<file path="src/rtl/seq_divider_pkg.sv">
// Shared types and constants for the sequential restoring divider.
package seq_divider_pkg;

  typedef enum logic [1:0] {
    IDLE = 2'd0,
    RUN  = 2'd1,
    DONE = 2'd2
  } state_t;

  // Iteration counter width for a given operand width.
  function automatic int unsigned cnt_width(input int unsigned w);
    return $clog2(w) + 1;
  endfunction

  localparam int unsigned DEFAULT_WIDTH = 4;
  localparam int unsigned DEFAULT_CNT_W = cnt_width(DEFAULT_WIDTH);

endpackage

</file>
<file path="src/rtl/seq_divider_if.sv">
// Request/result bundle between a divider client and the divider.
interface seq_divider_if #(
  parameter int unsigned WIDTH = 4
);
  logic             start;
  logic [WIDTH-1:0] dividend;
  logic [WIDTH-1:0] divisor;
  logic             busy;
  logic             done;
  logic [WIDTH-1:0] quotient;
  logic [WIDTH-1:0] remainder;
  logic             dbz;

  modport master (
    output start, dividend, divisor,
    input  busy, done, quotient, remainder, dbz
  );

  modport slave (
    input  start, dividend, divisor,
    output busy, done, quotient, remainder, dbz
  );
endinterface

</file>
<file path="src/rtl/ripple_borrow_subtractor.sv">
// N-bit combinational a-b built from a chain of full subtractors.
module ripple_borrow_subtractor #(
  parameter int unsigned N = 5
) (
  input  logic [N-1:0] a,
  input  logic [N-1:0] b,
  output logic [N-1:0] diff,
  output logic         borrow
);

  logic [N:0] br;

  assign br[0] = 1'b0;

  for (genvar i = 0; i < N; i++) begin : g_bit
    assign diff[i]  = a[i] ^ b[i] ^ br[i];
    assign br[i+1]  = (~a[i] & b[i]) | (~(a[i] ^ b[i]) & br[i]);
  end

  assign borrow = br[N];

endmodule

</file>
<file path="src/rtl/seq_divider.sv">
// Restoring unsigned divider: one quotient bit per RUN cycle, MSB first.
module seq_divider
  import seq_divider_pkg::*;
#(
  parameter int unsigned WIDTH = 4
) (
  input  logic          clk,
  input  logic          rst,
  seq_divider_if.slave  bus
);

  localparam int unsigned XW    = WIDTH + 1;
  localparam int unsigned CNT_W = cnt_width(WIDTH);

  state_t           state;
  logic [XW-1:0]    pr;
  logic [WIDTH-1:0] dq;
  logic [WIDTH-1:0] dvs;
  logic [CNT_W-1:0] cnt;

  logic [XW-1:0]    shifted;
  logic [XW-1:0]    diff;
  logic             borrow;
  logic [XW-1:0]    pr_next;
  logic [WIDTH-1:0] dq_next;

  // Shift {partial remainder, dividend} left; top bit of pr is always zero here.
  assign shifted = XW'({pr, dq[WIDTH-1]});

  ripple_borrow_subtractor #(.N(XW)) u_sub (
    .a      (shifted),
    .b      ({1'b0, dvs}),
    .diff   (diff),
    .borrow (borrow)
  );

  assign pr_next = borrow ? shifted : diff;
  assign dq_next = {dq[WIDTH-2:0], ~borrow};

  always_ff @(posedge clk) begin
    if (rst) begin
      state         <= IDLE;
      pr            <= '0;
      dq            <= '0;
      dvs           <= '0;
      cnt           <= '0;
      bus.busy      <= 1'b0;
      bus.done      <= 1'b0;
      bus.quotient  <= '0;
      bus.remainder <= '0;
      bus.dbz       <= 1'b0;
    end else begin
      case (state)
        IDLE: begin
          bus.done <= 1'b0;
          if (bus.start) begin
            dq  <= bus.dividend;
            dvs <= bus.divisor;
            pr  <= '0;
            cnt <= CNT_W'(WIDTH - 1);
            if (bus.divisor == '0) begin
              state         <= DONE;
              bus.done      <= 1'b1;
              bus.quotient  <= '1;
              bus.remainder <= bus.dividend;
              bus.dbz       <= 1'b1;
            end else begin
              state    <= RUN;
              bus.busy <= 1'b1;
            end
          end
        end
        RUN: begin
          pr  <= pr_next;
          dq  <= dq_next;
          cnt <= cnt - CNT_W'(1);
          if (cnt == '0) begin
            state         <= DONE;
            bus.busy      <= 1'b0;
            bus.done      <= 1'b1;
            bus.quotient  <= dq_next;
            bus.remainder <= pr_next[WIDTH-1:0];
            bus.dbz       <= 1'b0;
          end
        end
        DONE: begin
          bus.done <= 1'b0;
          state    <= IDLE;
        end
        default: begin
          state    <= IDLE;
          bus.busy <= 1'b0;
          bus.done <= 1'b0;
        end
      endcase
    end
  end

endmodule

</file>
<file path="src/flat_wrapper.sv">
// flat-port wrapper written by rule: the top's interface ports become plain ports
module seq_divider_flat import seq_divider_pkg::*;
#(
  parameter int unsigned WIDTH = 4
)
  (clk, rst, bus_start, bus_dividend, bus_divisor, bus_busy, bus_done, bus_quotient, bus_remainder, bus_dbz);
  seq_divider_if #(.WIDTH(WIDTH)) bus_i ();
  input  logic clk;
  input  logic rst;
  input wire logic [$bits(bus_i.start)-1:0] bus_start;
  input wire logic [$bits(bus_i.dividend)-1:0] bus_dividend;
  input wire logic [$bits(bus_i.divisor)-1:0] bus_divisor;
  output wire logic [$bits(bus_i.busy)-1:0] bus_busy;
  output wire logic [$bits(bus_i.done)-1:0] bus_done;
  output wire logic [$bits(bus_i.quotient)-1:0] bus_quotient;
  output wire logic [$bits(bus_i.remainder)-1:0] bus_remainder;
  output wire logic [$bits(bus_i.dbz)-1:0] bus_dbz;
  assign bus_i.start = bus_start;
  assign bus_i.dividend = bus_dividend;
  assign bus_i.divisor = bus_divisor;
  assign bus_busy = bus_i.busy;
  assign bus_done = bus_i.done;
  assign bus_quotient = bus_i.quotient;
  assign bus_remainder = bus_i.remainder;
  assign bus_dbz = bus_i.dbz;
  seq_divider #(.WIDTH(WIDTH)) u_core (.clk(clk), .rst(rst), .bus(bus_i));
endmodule
</file>
<file path="config.mk">
export PLATFORM = ihp-sg13g2
export DESIGN_NAME = seq_divider_flat
export DESIGN_NICKNAME = d
export VERILOG_FILES = /design/src/rtl/seq_divider_pkg.sv /design/src/rtl/seq_divider_if.sv /design/src/rtl/ripple_borrow_subtractor.sv /design/src/rtl/seq_divider.sv /design/src/flat_wrapper.sv
export SDC_FILE = /design/constraint.sdc
export NUM_CORES = 1
export LEC_CHECK = 0
export ABC_AREA = 1
export BUFFER_PORTS_ARGS = -buffer_cell sg13g2_buf_2
export CORE_AREA = 25 25 98 93
export DETAILED_ROUTE_END_ITERATION = 10
export DIE_AREA = 0 0 123 118
export PLACE_DENSITY = 0.84
export SLEW_MARGIN = 5
export SYNTH_ARGS = -nofsm -noshare
export SYNTH_HDL_FRONTEND = slang
export SYNTH_SLANG_ARGS = --single-unit
export TNS_END_PERCENT = 20
</file>
<file path="constraint.sdc">
create_clock -name clk -period 1.7 [get_ports clk]
set_clock_uncertainty 0.2 [all_clocks]
set_input_delay 0.085 -clock clk [delete_from_list [all_inputs] [get_ports clk]]
set_output_delay 0.085 -clock clk [all_outputs]
set_load 0.005 [all_outputs]
</file>
# Word level (Yosys, flattened, before mapping)
# Index checks and enable logic that the tools add are counted.
dict set report word_totals {
  ff_bits 28
  latch_bits 0
  ramBits 0
  romBits 0
  word_cells 84
  mem_count 0
}
dict set report op_classes {
  n_addsub 1
  mul 0
  div_mod_pow 0
  magnitude_cmp 0
  n_eq_ne 6
  n_shift 0
  mux 30
  bitwise 28
  n_reduce_logical 9
}
# cell count
set ops {}
lappend ops {{2-to-1 mux 4 bit} 9}
lappend ops {{one-hot mux 4 bit (2 select lines)} 4}
lappend ops {{NOT 1 bit} 10}
lappend ops {{bitwise AND 1 bit} 8}
lappend ops {{2-to-1 mux 1 bit} 8}
lappend ops {{AND reduction 4 bit} 2}
lappend ops {{bitwise XOR 1 bit} 7}
lappend ops {{2-to-1 mux 2 bit} 3}
lappend ops {{one-hot mux 3 bit (2 select lines)} 1}
lappend ops {{AND reduction 2 bit} 3}
lappend ops {{zero test 4 bit} 1}
lappend ops {{inequality test 2 x 1 -> 1 bit (second input constant)} 2}
lappend ops {{inequality test 2 bit (second input constant)} 2}
lappend ops {{one-hot mux 1 bit (2 select lines)} 2}
lappend ops {{one-hot mux 2 bit (2 select lines)} 1}
lappend ops {{zero test 3 bit} 1}
lappend ops {{2-to-1 mux 3 bit} 1}
lappend ops {{bitwise OR 1 bit} 3}
lappend ops {{one-hot mux 1 bit (3 select lines)} 1}
lappend ops {{subtractor 3 x 1 -> 3 bit (second input constant)} 1}
lappend ops {{equality test 2 x 1 -> 1 bit (second input constant)} 1}
lappend ops {{equality test 2 bit (second input constant)} 1}
lappend ops {{zero test 2 bit} 1}
lappend ops {{nonzero test 2 bit} 1}

# Longest topological paths before layout
# Gate-level depths: netlist of the first run.
dict set report depth {
  ltp_word 12
  ltp_mapped 13
  ltp_nobuf 13
}

# By module
# Synthesis of the first run repeated with hierarchy kept, for this count alone.
dict set report unflattened {
  hier_cells 196
  hier_area_um2 2893.9
}
# mod n_inst cells_each area_per_inst_um2 seq_area_each_um2
set modules_own_cells {}
lappend modules_own_cells {seq_divider 1 170 2625.4 1371.7}
lappend modules_own_cells {ripple_borrow_subtractor 1 26 268.5 0.0}

# Least setup slack after synthesis of the first run
# OpenSTA, ideal clock, no wires.
dict set report synth_path {
  kind {flip-flop to flip-flop}
  startpoint {register u_core.dvs[0]}
  endpoint {register u_core.pr[3]}
  setup_ps 122
  arrival_time_ps 969
  required_ps 1378
  slack_ps 409
  path_stages_with_launch 13
  period_less_slack_ps 1291
  cell_sequence {dfrbpq_1 nand2_2 o21ai_1 nand2_1 nand2_2 nand2_2 nand2_1 nand2_2 nor2_1 nand2_1 o21ai_1 nor2_1 nor2_1}
}
dict set report synth_between {
  elab_chain_cells 10
  elab_cells_between_ends 11
}
# item line_no
set synth_rtl {}
lappend synth_rtl {{start: declaration} seq_divider.sv:18} ;# logic [WIDTH-1:0] dvs;
lappend synth_rtl {{start signal: assignment} seq_divider.sv:58} ;# dvs <= bus.divisor;
lappend synth_rtl {{bitwise AND 1 bit (*) (2 in series)} ripple_borrow_subtractor.sv:17} ;# assign br[i+1] = (~a[i] & b[i]) | (~(a[i] ^ b[i]) & br[i]);
lappend synth_rtl {{bitwise OR 1 bit (*)} ripple_borrow_subtractor.sv:17}
lappend synth_rtl {{bitwise AND 1 bit (*)} ripple_borrow_subtractor.sv:17}
lappend synth_rtl {{bitwise OR 1 bit (*)} ripple_borrow_subtractor.sv:17}
lappend synth_rtl {{bitwise AND 1 bit} ripple_borrow_subtractor.sv:17}
lappend synth_rtl {{bitwise OR 1 bit} ripple_borrow_subtractor.sv:17}
lappend synth_rtl {{bitwise AND 1 bit} ripple_borrow_subtractor.sv:17}
lappend synth_rtl {{2-to-1 mux 4 bit (*)} seq_divider.sv:37} ;# assign pr_next = borrow ? shifted : diff;
lappend synth_rtl {{one-hot mux 4 bit (2 select lines) (*)} seq_divider.sv:53} ;# case (state)
lappend synth_rtl {{end signal: assignment} seq_divider.sv:74} ;# pr <= pr_next;
lappend synth_rtl {{end: declaration} seq_divider.sv:16} ;# logic [XW-1:0] pr;
# Every way passes the cells marked *; elsewhere a longest branch is shown, timed or not.
# A chain may end at the register's enable or synchronous reset.

# Worst setup path after layout of the first run
dict set report layout_path {
  startpoint {register u_core.dvs[0]}
  endpoint {register, netlist name u_core.bus.remainder[1]}
}
dict set report layout_between {
  elab_chain_cells 11
  elab_cells_between_ends 12
}
# item line_no
set layout_rtl {}
lappend layout_rtl {{bitwise AND 1 bit (*)} ripple_borrow_subtractor.sv:17}
lappend layout_rtl {{bitwise AND 1 bit} ripple_borrow_subtractor.sv:17}
lappend layout_rtl {{bitwise OR 1 bit} ripple_borrow_subtractor.sv:17}
lappend layout_rtl {{bitwise AND 1 bit} ripple_borrow_subtractor.sv:17}
lappend layout_rtl {{bitwise OR 1 bit} ripple_borrow_subtractor.sv:17}
lappend layout_rtl {{bitwise AND 1 bit} ripple_borrow_subtractor.sv:17}
lappend layout_rtl {{bitwise OR 1 bit} ripple_borrow_subtractor.sv:17}
lappend layout_rtl {{bitwise AND 1 bit} ripple_borrow_subtractor.sv:17}
lappend layout_rtl {{2-to-1 mux 4 bit (*)} seq_divider.sv:37}
lappend layout_rtl {{2-to-1 mux 4 bit (*)} seq_divider.sv:77} ;# if (cnt == '0) begin
lappend layout_rtl {{one-hot mux 4 bit (2 select lines) (*)} seq_divider.sv:53}
# Every way passes the cells marked *; elsewhere a longest branch is shown, timed or not. The select of a mux whose other input is x is not followed.

==> metrics.txt, run 1 <==
Root Driver=buf_4; overall routed net length=4719 um; setup ws final=184.0 ps; setup_tns=0 ps; register area share after synthesis=53.85%; CTS sink cnt=28; Max-Slew Margin vs Limit=88.06%; Cell Area, Placed=2963 um2; Worst path max stage delay=240 ps; Die Ht=118 um; reg2reg end=u_core.bus.remainder[1]; vias in the first global route=1305; # diodes=0; reg2reg setup slack=180 ps; I/O pins=22; post-place setup slack=199.4 ps; measured slew at the worst slew-check pin=299.4 ps; critical path class=register to register; Avg Synthesized Cell Area=15.82 um2; largest net degree at the start of global routing=9; Slew Viols, Final=0; DR WL/cell=20.79 um; post-route insts no fill=227; Die Area=14510 um2; routed vias/inst=5.480; Worst Hold Depth=3; most frequent cells in the layout=a21oi_1, dfrbpq_1, tiehi; Cells after DPL=213; Net Sw Power=0.3269 mW; Tcrit/Tclk final=89.18%; synthesized cell area=2547 um2; part of the power in the clock network=15.4%; Port Buffers=21; TritonCTS clock tree=done; Vias=1244; CP Launch Point=u_core.dvs[0]; Flop pwr share=66.9%; Core Region=4658 um2; final instance area=3182 um2; worst-path fanout max=5; GPL Wtd Cong=0.5025; initial core utilization=54.69%; detailed-placement wirelength estimate=3813 um; fin nets=240; Antenna Violating Nets Remaining=0; antenna violations before repair=0; deepest clock path buffer count=2; register bit count reported by yosys=28; final setup vio count=0; worst hold start=bus_start; CTS clk-pin slew, worst paths=50 ps; reg2reg start=u_core.dvs[0]; share of post-route cells with drive strength above 1=19.38%; distinct cell type count after synthesis=23; num rows=17; Worst Hold Endpoint=u_core.dvs[1]; clock insertion delay at the later pin of the skew report=190 ps; H-tree depth=2; # DRC=0; Fillers=236; fmax=659.6 MHz; RSZ-0062 raised after global routing=no; Switching Fraction=21.24%; tap cells=0; CTS resizes=0; minimum clock period=1516 ps; Num CTS Buffers=5; Worst path most repeated cell=nand2_2; Req. time, crit path=1570 ps; Arr. time, crit path=1380 ps; cells along the critical path=nand2_2 -> o21ai_1 -> nand2_1 -> nand2_2 -> nand2_2 -> nand2_1 -> nand2_2 -> nand2_1 -> nor2_1 -> a21oi_1 -> a21oi_1; Hold/Removal Path Class=input pin to register; IR drop worst, VDD=1.966 mV; run status=completed; Final Hold Fails=0; Tot GR Track Use=4.802%; Cells after Synth=161; Int Pwr=1.212 mW; cell depth of the worst flop-to-flop path=11; WHS=12.09 ps; first-pass GRT wire length=7977 um; most common cell after layout, fill and taps aside=a21oi_1; starting DRC count in detailed routing=108; Combinational Power Share=17.7%; GRT overflow=0; Pwr per Cell Area=483.6 nW/um2; MaxCap Viol Count=0; yosys synthesis warning count=1; TritonRoute pass-1 iters=4; Startpoint Class=register; Slowest-stage cell, CP=dfrbpq_1; area delta synth->final=24.93%; Die X=123 um; CP endpoint kind=register; max-fanout violation count=0; leakage power=108.1 nW
-- cells by family after synthesis --
kind of cell    after synthesis  synth area share (%)
buf+inv                      23                 6.197
flops                        28                 53.85
other cells                   1                0.2849
simple gates                 51                 17.09
xor+xnor                      5                 2.849
compound gates               53                 19.73
-- registers in the layout, summed over array words and instances, names as in the netlist --
signal                cells
u_core.dvs                4
u_core.bus.done           1
u_core.cnt                3
u_core.pr                 4
u_core.dq                 4
u_core.bus.quotient       4
u_core.state              2
u_core.bus.remainder      4
u_core.bus.busy           1
u_core.bus.dbz            1
-- power groups by stage --
| stage | registers, mW | clock network [mW] | logic, mW |
|---|---|---|---|
| floorplan | 1.03 | 0 | 0.172 |
| global placement | 1.04 | 0 | 0.250 |
| detailed placement | 1.04 | 0 | 0.258 |
| CTS | 1.03 | 0.245 | 0.273 |
| global route | 1.04 | 0.270 | 0.311 |
| finish | 1.03 | 0.237 | 0.272 |
-- critical path: cells and delay by family (launching register included) --
kind / cells / cell delay, ps
compound gates: 3 / 360
simple gates: 8 / 590
flops: 1 / 240
-- synthesized netlist by cell type --
cell / n / area [um2]
nand2_1: 14 / 101.6
nand2b_1: 3 / 27.22
inv_1: 13 / 70.76
buf_1: 3 / 21.77
xnor2_1: 2 / 29.03
tiehi: 1 / 7.258
nor2_1: 14 / 101.6
a21oi_1: 29 / 263.1
o21ai_1: 20 / 181.4
xor2_1: 3 / 43.55
nor3_1: 1 / 9.072
nand3b_1: 1 / 12.70
dfrbpq_1: 28 / 1372
nor2_2: 4 / 43.55
inv_2: 3 / 21.77
a221oi_1: 3 / 43.55
nand3_1: 3 / 27.22
a21oi_2: 1 / 14.52
nand2_2: 6 / 65.32
or2_1: 1 / 9.072
nor4_1: 1 / 10.89
inv_4: 4 / 43.55
nor2b_1: 3 / 27.22
-- through the flow --
| step | utilization [%] | power [mW] |
|---|---|---|
| after floorplan | - | 1.206 |
| after global placement | 63.62 | 1.290 |
| after detailed placement | 63.62 | 1.300 |
| after CTS | 68.33 | 1.547 |
| after global routing | 68.33 | 1.616 |
| final | 68.33 | 1.539 |
-- timing repair --
item | CTS | global route
setup endpoints to repair | 0 | 0
hold endpoints to repair | 14 | 0
hold buffers | 9 | 0
setup buffers | 0 | 0
-- layer usage --
metal	up-vias	GRT usage, %	wire length, um
Metal1	661	-	-
Metal2	546	13.19	2591
Metal3	34	6.813	1936
Metal4	3	0	175
Metal5	-	0	16
-- cell type report --
class	instances	area, um2	area share (%)
clock buffer	5	72.58	2.280
multi-input combinational	109	1011	31.76
tie	28	203.2	6.385
inverter	20	136.1	4.276
sequential	28	1372	43.10
timing repair buffer	37	388.3	12.20
-- worst max path at each step --
stage | end | slack (ps) | cells after the start
6_report | u_core.bus.remainder[1] | 180 | 11
5_1_grt | u_core.pr[3] | 50 | 12
4_1_cts | u_core.bus.remainder[1] | 180 | 11
3_5_place_dp | u_core.bus.remainder[1] | 200 | 11
3_3_place_gp | u_core.bus.remainder[2] | 260 | 11
2_1_floorplan | u_core.pr[3] | 410 | 12
(Power assumes the default switching activity.)
==> run 2, diff against run 1 <==
ABC_AREA = default   (was 1)
CORE_AREA = 25 25 102 97   (was 25 25 98 93)
DIE_AREA = 0 0 127 122   (was 0 0 123 118)
==> metrics.txt, run 2 <==
final instance area=3565 um2; cell depth of the worst flop-to-flop path=7; # DRC=0; most common cell after layout, fill and taps aside=nor2_1; fin nets=276; num rows=18; minimum clock period=1518 ps; first-pass GRT wire length=9324 um; GPL Wtd Cong=0.4670; routed vias/inst=5.977; clock insertion delay at the later pin of the skew report=200 ps; CTS clk-pin slew, worst paths=50 ps; Pwr per Cell Area=408.2 nW/um2; Tcrit/Tclk final=89.28%; Worst Hold Endpoint=u_core.state[0]; Die Area=15490 um2; cell taking the most area after synthesis=dfrbpq_1; largest family of logic cells by synthesized area=simple AND/OR/NAND/NOR gates; yosys synthesis warning count=1; Net Sw Power=0.2884 mW; Synth Flop Type=dfrbpq_1; critical path class=input pin to register; Root Driver=buf_4; Int Pwr=1.167 mW; reg2reg setup slack=220 ps; Startpoint Class=input pin; GRT overflow=0; Req. time, crit path=1560 ps; Arr. time, crit path=1380 ps; deepest clock path buffer count=2; largest cells by area after synthesis=dfrbpq_1, nor2_1, a21oi_1, o21ai_1, nand2_1; leakage power=116.6 nW; worst hold start=bus_start; Cell Area, Placed=3346 um2; reg2reg start=u_core.state[0]; Cells after DPL=249; share of post-route cells with drive strength above 1=14.07%; TritonCTS clock tree=done; measured slew at the worst slew-check pin=464.2 ps; RSZ-0062 raised after global routing=no; distinct cell type count after synthesis=34; CP endpoint kind=register; post-place setup slack=276.9 ps; overall routed net length=5847 um; DR WL/cell=22.23 um; synthesized cell area=2943 um2; H-tree depth=2; most frequent cells in the layout=nor2_1, dfrbpq_1, tiehi; Hold/Removal Path Class=input pin to register; register bit count reported by yosys=28; Flop pwr share=67.8%; Die X=127 um; final setup vio count=0; synth cell count leaders=nor2_1, dfrbpq_1, a21oi_1; Antenna Violating Nets Remaining=0; Vias=1572; Num CTS Buffers=5; Port Buffers=21; I/O pins=22; vias in the first global route=1546; TritonRoute pass-1 iters=4; # diodes=0; Slew Viols, Final=0; reg2reg end=u_core.pr[3]; fmax=658.8 MHz; part of the power in the clock network=16.4%; setup_tns=0 ps; initial core utilization=56.67%; tap cells=0; Max-Slew Margin vs Limit=81.49%; Switching Fraction=19.81%; Util after Layout=68.66%; worst-path fanout max=6; xor-xnor portion of the synthesized cell area=0.9865%; Worst Hold Depth=5; largest net degree at the start of global routing=9; IR drop worst, VDD=3.185 mV; post-synthesis compound-gate area fraction=16.89%; Final Hold Fails=0; Combinational Power Share=15.8%; Core Region=5193 um2; run status=completed; Avg Synthesized Cell Area=14.86 um2; Cells after Synth=198; CTS sink cnt=28; starting DRC count in detailed routing=126; register area share after synthesis=46.61%; area delta synth->final=21.15%; Tot GR Track Use=5.496%; mux cell area share after synthesis=0.6782%; simple-gate share of the synthesized area=30.95%; Yosys top cell area share=46.61%; CTS resizes=0; MaxCap Viol Count=0; max-fanout violation count=0; setup ws final=182.2 ps; Die Ht=122 um; post-route insts no fill=263; detailed-placement wirelength estimate=4404 um; top-count cell post-synth=nor2_1; antenna violations before repair=0
[run 2: how the worst max path moves through the flow]
stage | end | from
after global routing | u_core.bus.remainder[2] | bus_divisor[3]
after CTS | u_core.bus.remainder[2] | bus_divisor[3]
after detailed placement | u_core.pr[3] | u_core.state[0]
after global placement | u_core.bus.remainder[0] | u_core.state[0]
final | u_core.bus.remainder[2] | bus_divisor[3]
after floorplan | u_core.bus.remainder[3] | u_core.dq[3]
[run 2: repair_timing]
action                    in CTS  in global routing
hold endpoints to repair       9                  0
hold buffers                   9                  0
setup buffers                  0                  0
[run 2: kinds of logic after synthesis]
group / count (synthesis)
DFF: 28
xor gates and xnor gates: 2
muxes: 1
AOI/OAI and AO/OA: 50
buffers and inverters: 16
other: 1
and+or+nand+nor: 100
[run 2: power by group through the flow]
stage	registers, mW	logic, mW	clock network, mW
detailed placement	0.999	0.213	0
global placement	0.997	0.208	0
finish	0.987	0.230	0.239
global route	0.990	0.256	0.274
floorplan	0.991	0.148	0
CTS	0.986	0.226	0.251
[run 2: stage by stage]
| step | hold slack (ps) | total power, mW |
|---|---|---|
| global route | 45.70 | 1.520 |
| detailed placement | 45.87 | 1.211 |
| finish | 37.94 | 1.455 |
| floorplan | -9.243 | 1.139 |
| global placement | 46.52 | 1.204 |
| CTS | 20.22 | 1.463 |
[run 2: area by class of cell]
class                   instances  area, um2
tie cells                      28      203.2
multi-input cells             153       1457
flip-flops and latches         28       1372
fillers                       266       1628
clock buffers                   5      72.58
inverters                       8      43.55
repair buffers                 41      417.3
[run 2: worst max-delay path: stages]
cell and delay (ps):
dlygate4sd3_1 360, buf_2 90, nor4_2 300, nand3b_1 210, o21ai_1 140, and2_1 120
a221oi_1 70
[run 2: per-layer routing]
layer   track usage (%)  up-vias  wire length (um)
Metal1                -      811                 -
Metal2            14.98      709              3182
Metal4           0.1861        0               256
Metal3            7.794       52              2409
Metal5                0        -                 0
==> run 3, diff against run 2 <==
CORE_AREA = 25 25 101 97   (was 25 25 102 97)
DIE_AREA = 0 0 126 122   (was 0 0 127 122)
PLACE_DENSITY = 0.83   (was 0.84)
SYNTH_HIERARCHICAL = 1   (was default)
==> metrics.txt, run 3 <==
vias in the first global route=1432; DR WL/cell=23.44 um; max-fanout violation count=0; Arr. time, crit path=1590 ps; # diodes=0; Worst path max stage delay=210 ps; total power=1.499 mW; leakage power=122.3 nW; clock insertion delay at the later pin of the skew report=200 ps; post-place setup slack=-39.95 ps; Pwr per Cell Area=427.0 nW/um2; Hold/Removal Path Class=input pin to register; starting DRC count in detailed routing=82; minimum clock period=1715 ps; WL Metal4=230 um; Startpoint Class=register; Tcrit/Tclk final=100.9%; Req. time, crit path=1580 ps; largest net degree at the start of global routing=9; IR drop worst, VDD=3.325 mV; Root Driver=buf_4; Avg Synthesized Cell Area=16.57 um2; Core Region=5127 um2; yosys synthesis warning count=5; detailed-placement wirelength estimate=4190 um; deepest clock path buffer count=2; share of post-route cells with drive strength above 1=15.64%; Max-Slew Margin vs Limit=86.91%; Slowest-stage cell, CP=dfrbpq_2; synthesized cell area=2834 um2; Num CTS Buffers=5; Die Ht=122 um; run status=complete, but fails checks; RSZ-0062 raised after global routing=yes; Port Buffers=21; first-pass GRT wire length=9007 um; Cells after Synth=171; # DRC=0; Worst path most repeated cell=a221oi_1; measured slew at the worst slew-check pin=328.2 ps; TritonCTS clock tree=done; Metal3 routed WL=2302 um; critical path class=register to register; setup ws final=-15.22 ps; worst-path fanout max=4; Antenna Violating Nets Remaining=0; TritonRoute pass-1 iters=4; num rows=18; tap cells=0; GRT overflow=0; antenna violations before repair=0; Vias=1455; H-tree depth=2; CP endpoint kind=register; fmax=583.0 MHz; CTS sink cnt=28; CTS clk-pin slew, worst paths=50 ps; most common cell after layout, fill and taps aside=tiehi; violated checks=setup timing; routed vias/inst=5.988; fin nets=256; MaxCap Viol Count=0; Tot GR Track Use=5.237%; area delta synth->final=23.88%; overall routed net length=5695 um; Die X=126 um; most frequent cells in the layout=tiehi, dfrbpq_1, buf_2; Die Area=15370 um2; GPL Wtd Cong=0.5016; I/O pins=22; Final Hold Fails=0; Metal2 WL=3148 um; cells along the critical path=nand2b_1 -> a221oi_1 -> nor2_2 -> o21ai_1 -> a21oi_2 -> buf_1 -> mux2_1 -> or2_1 -> a221oi_1 -> nor3_1; initial core utilization=55.27%; Slew Viols, Final=0; final setup vio count=2
==> run 3: cell types whose count changed in the layout (fill, tap and decap cells not counted), moves of 4 or more <==
cell | before | now
a21oi_1 | 21 | 13
and2_1 | 5 | 1
buf_1 | 11 | 18
inv_1 | 8 | 3
mux2_1 | 0 | 9
nand2_1 | 19 | 12
nor2_1 | 29 | 18
nor3_1 | 15 | 20
o21ai_1 | 17 | 5
xnor2_1 | 1 | 5
==> run 3: worst paths after layout <==
check        cells past startpoint                       to      startpoint  slack, ps
min reg2reg                      2           u_core/bus.dbz  u_core/bus.dbz        110
max                             10  u_core/bus.remainder[1]   u_core/dvs[1]        -20
min                              5           u_core/bus.dbz       bus_start         20
max reg2reg                     10  u_core/bus.remainder[1]   u_core/dvs[1]        -20
==> run 3: cell type report <==
type | instances | area (um2)
flip-flops and latches | 28 | 1375
fillers | 234 | 1617
repair buffers | 49 | 469.9
clock buffers | 5 | 72.58
multi-input cells | 127 | 1341
inverters | 4 | 34.47
tie cells | 30 | 217.7
==> run 3: metrics by stage <==
stage	setup TNS, ps	area (um2)	hold WS, ps	util (%)	cells
6_report	-23.86	3511	21.54	68.47	243
3_5_place_dp	-83.61	3221	53.73	62.81	222
5_1_grt	-628.7	3511	26.71	68.47	243
2_1_floorplan	0	3037	-9.243	-	199
4_1_cts	0	3429	12.12	66.88	235
3_3_place_gp	0	3221	45.93	62.81	222
==> run 3: layer usage <==
layer | global-route usage, % | vias to the layer above | share of wire [%]
Metal2 | 14.21 | 660 | 55
Metal4 | 0 | 4 | 4.0
Metal1 | - | 740 | -
Metal5 | 0 | - | 0.25
Metal3 | 7.632 | 51 | 40
==> run 3: repair_timing <==
item / CTS / global route
hold endpoints to repair: 16 / 0
setup endpoints to repair: 3 / 6
pin swaps: 0 / 9
resized for setup: 1 / 7
setup buffers: 0 / 8
hold buffers: 8 / 0
==> run 3: critical path, delay by kind of cell (launching register included) <==
kind / cells / cell delay [ps]
AO/OA/AOI/OAI: 4 / 580
buffers and inverters: 1 / 90
flip-flops: 1 / 210
multiplexers: 1 / 140
AND/OR/NAND/NOR: 4 / 390
==> run 3: power by group <==
group          internal [mW]  switching [mW]
clock network          0.109           0.130
logic                  0.127           0.139
registers              0.962          0.0325
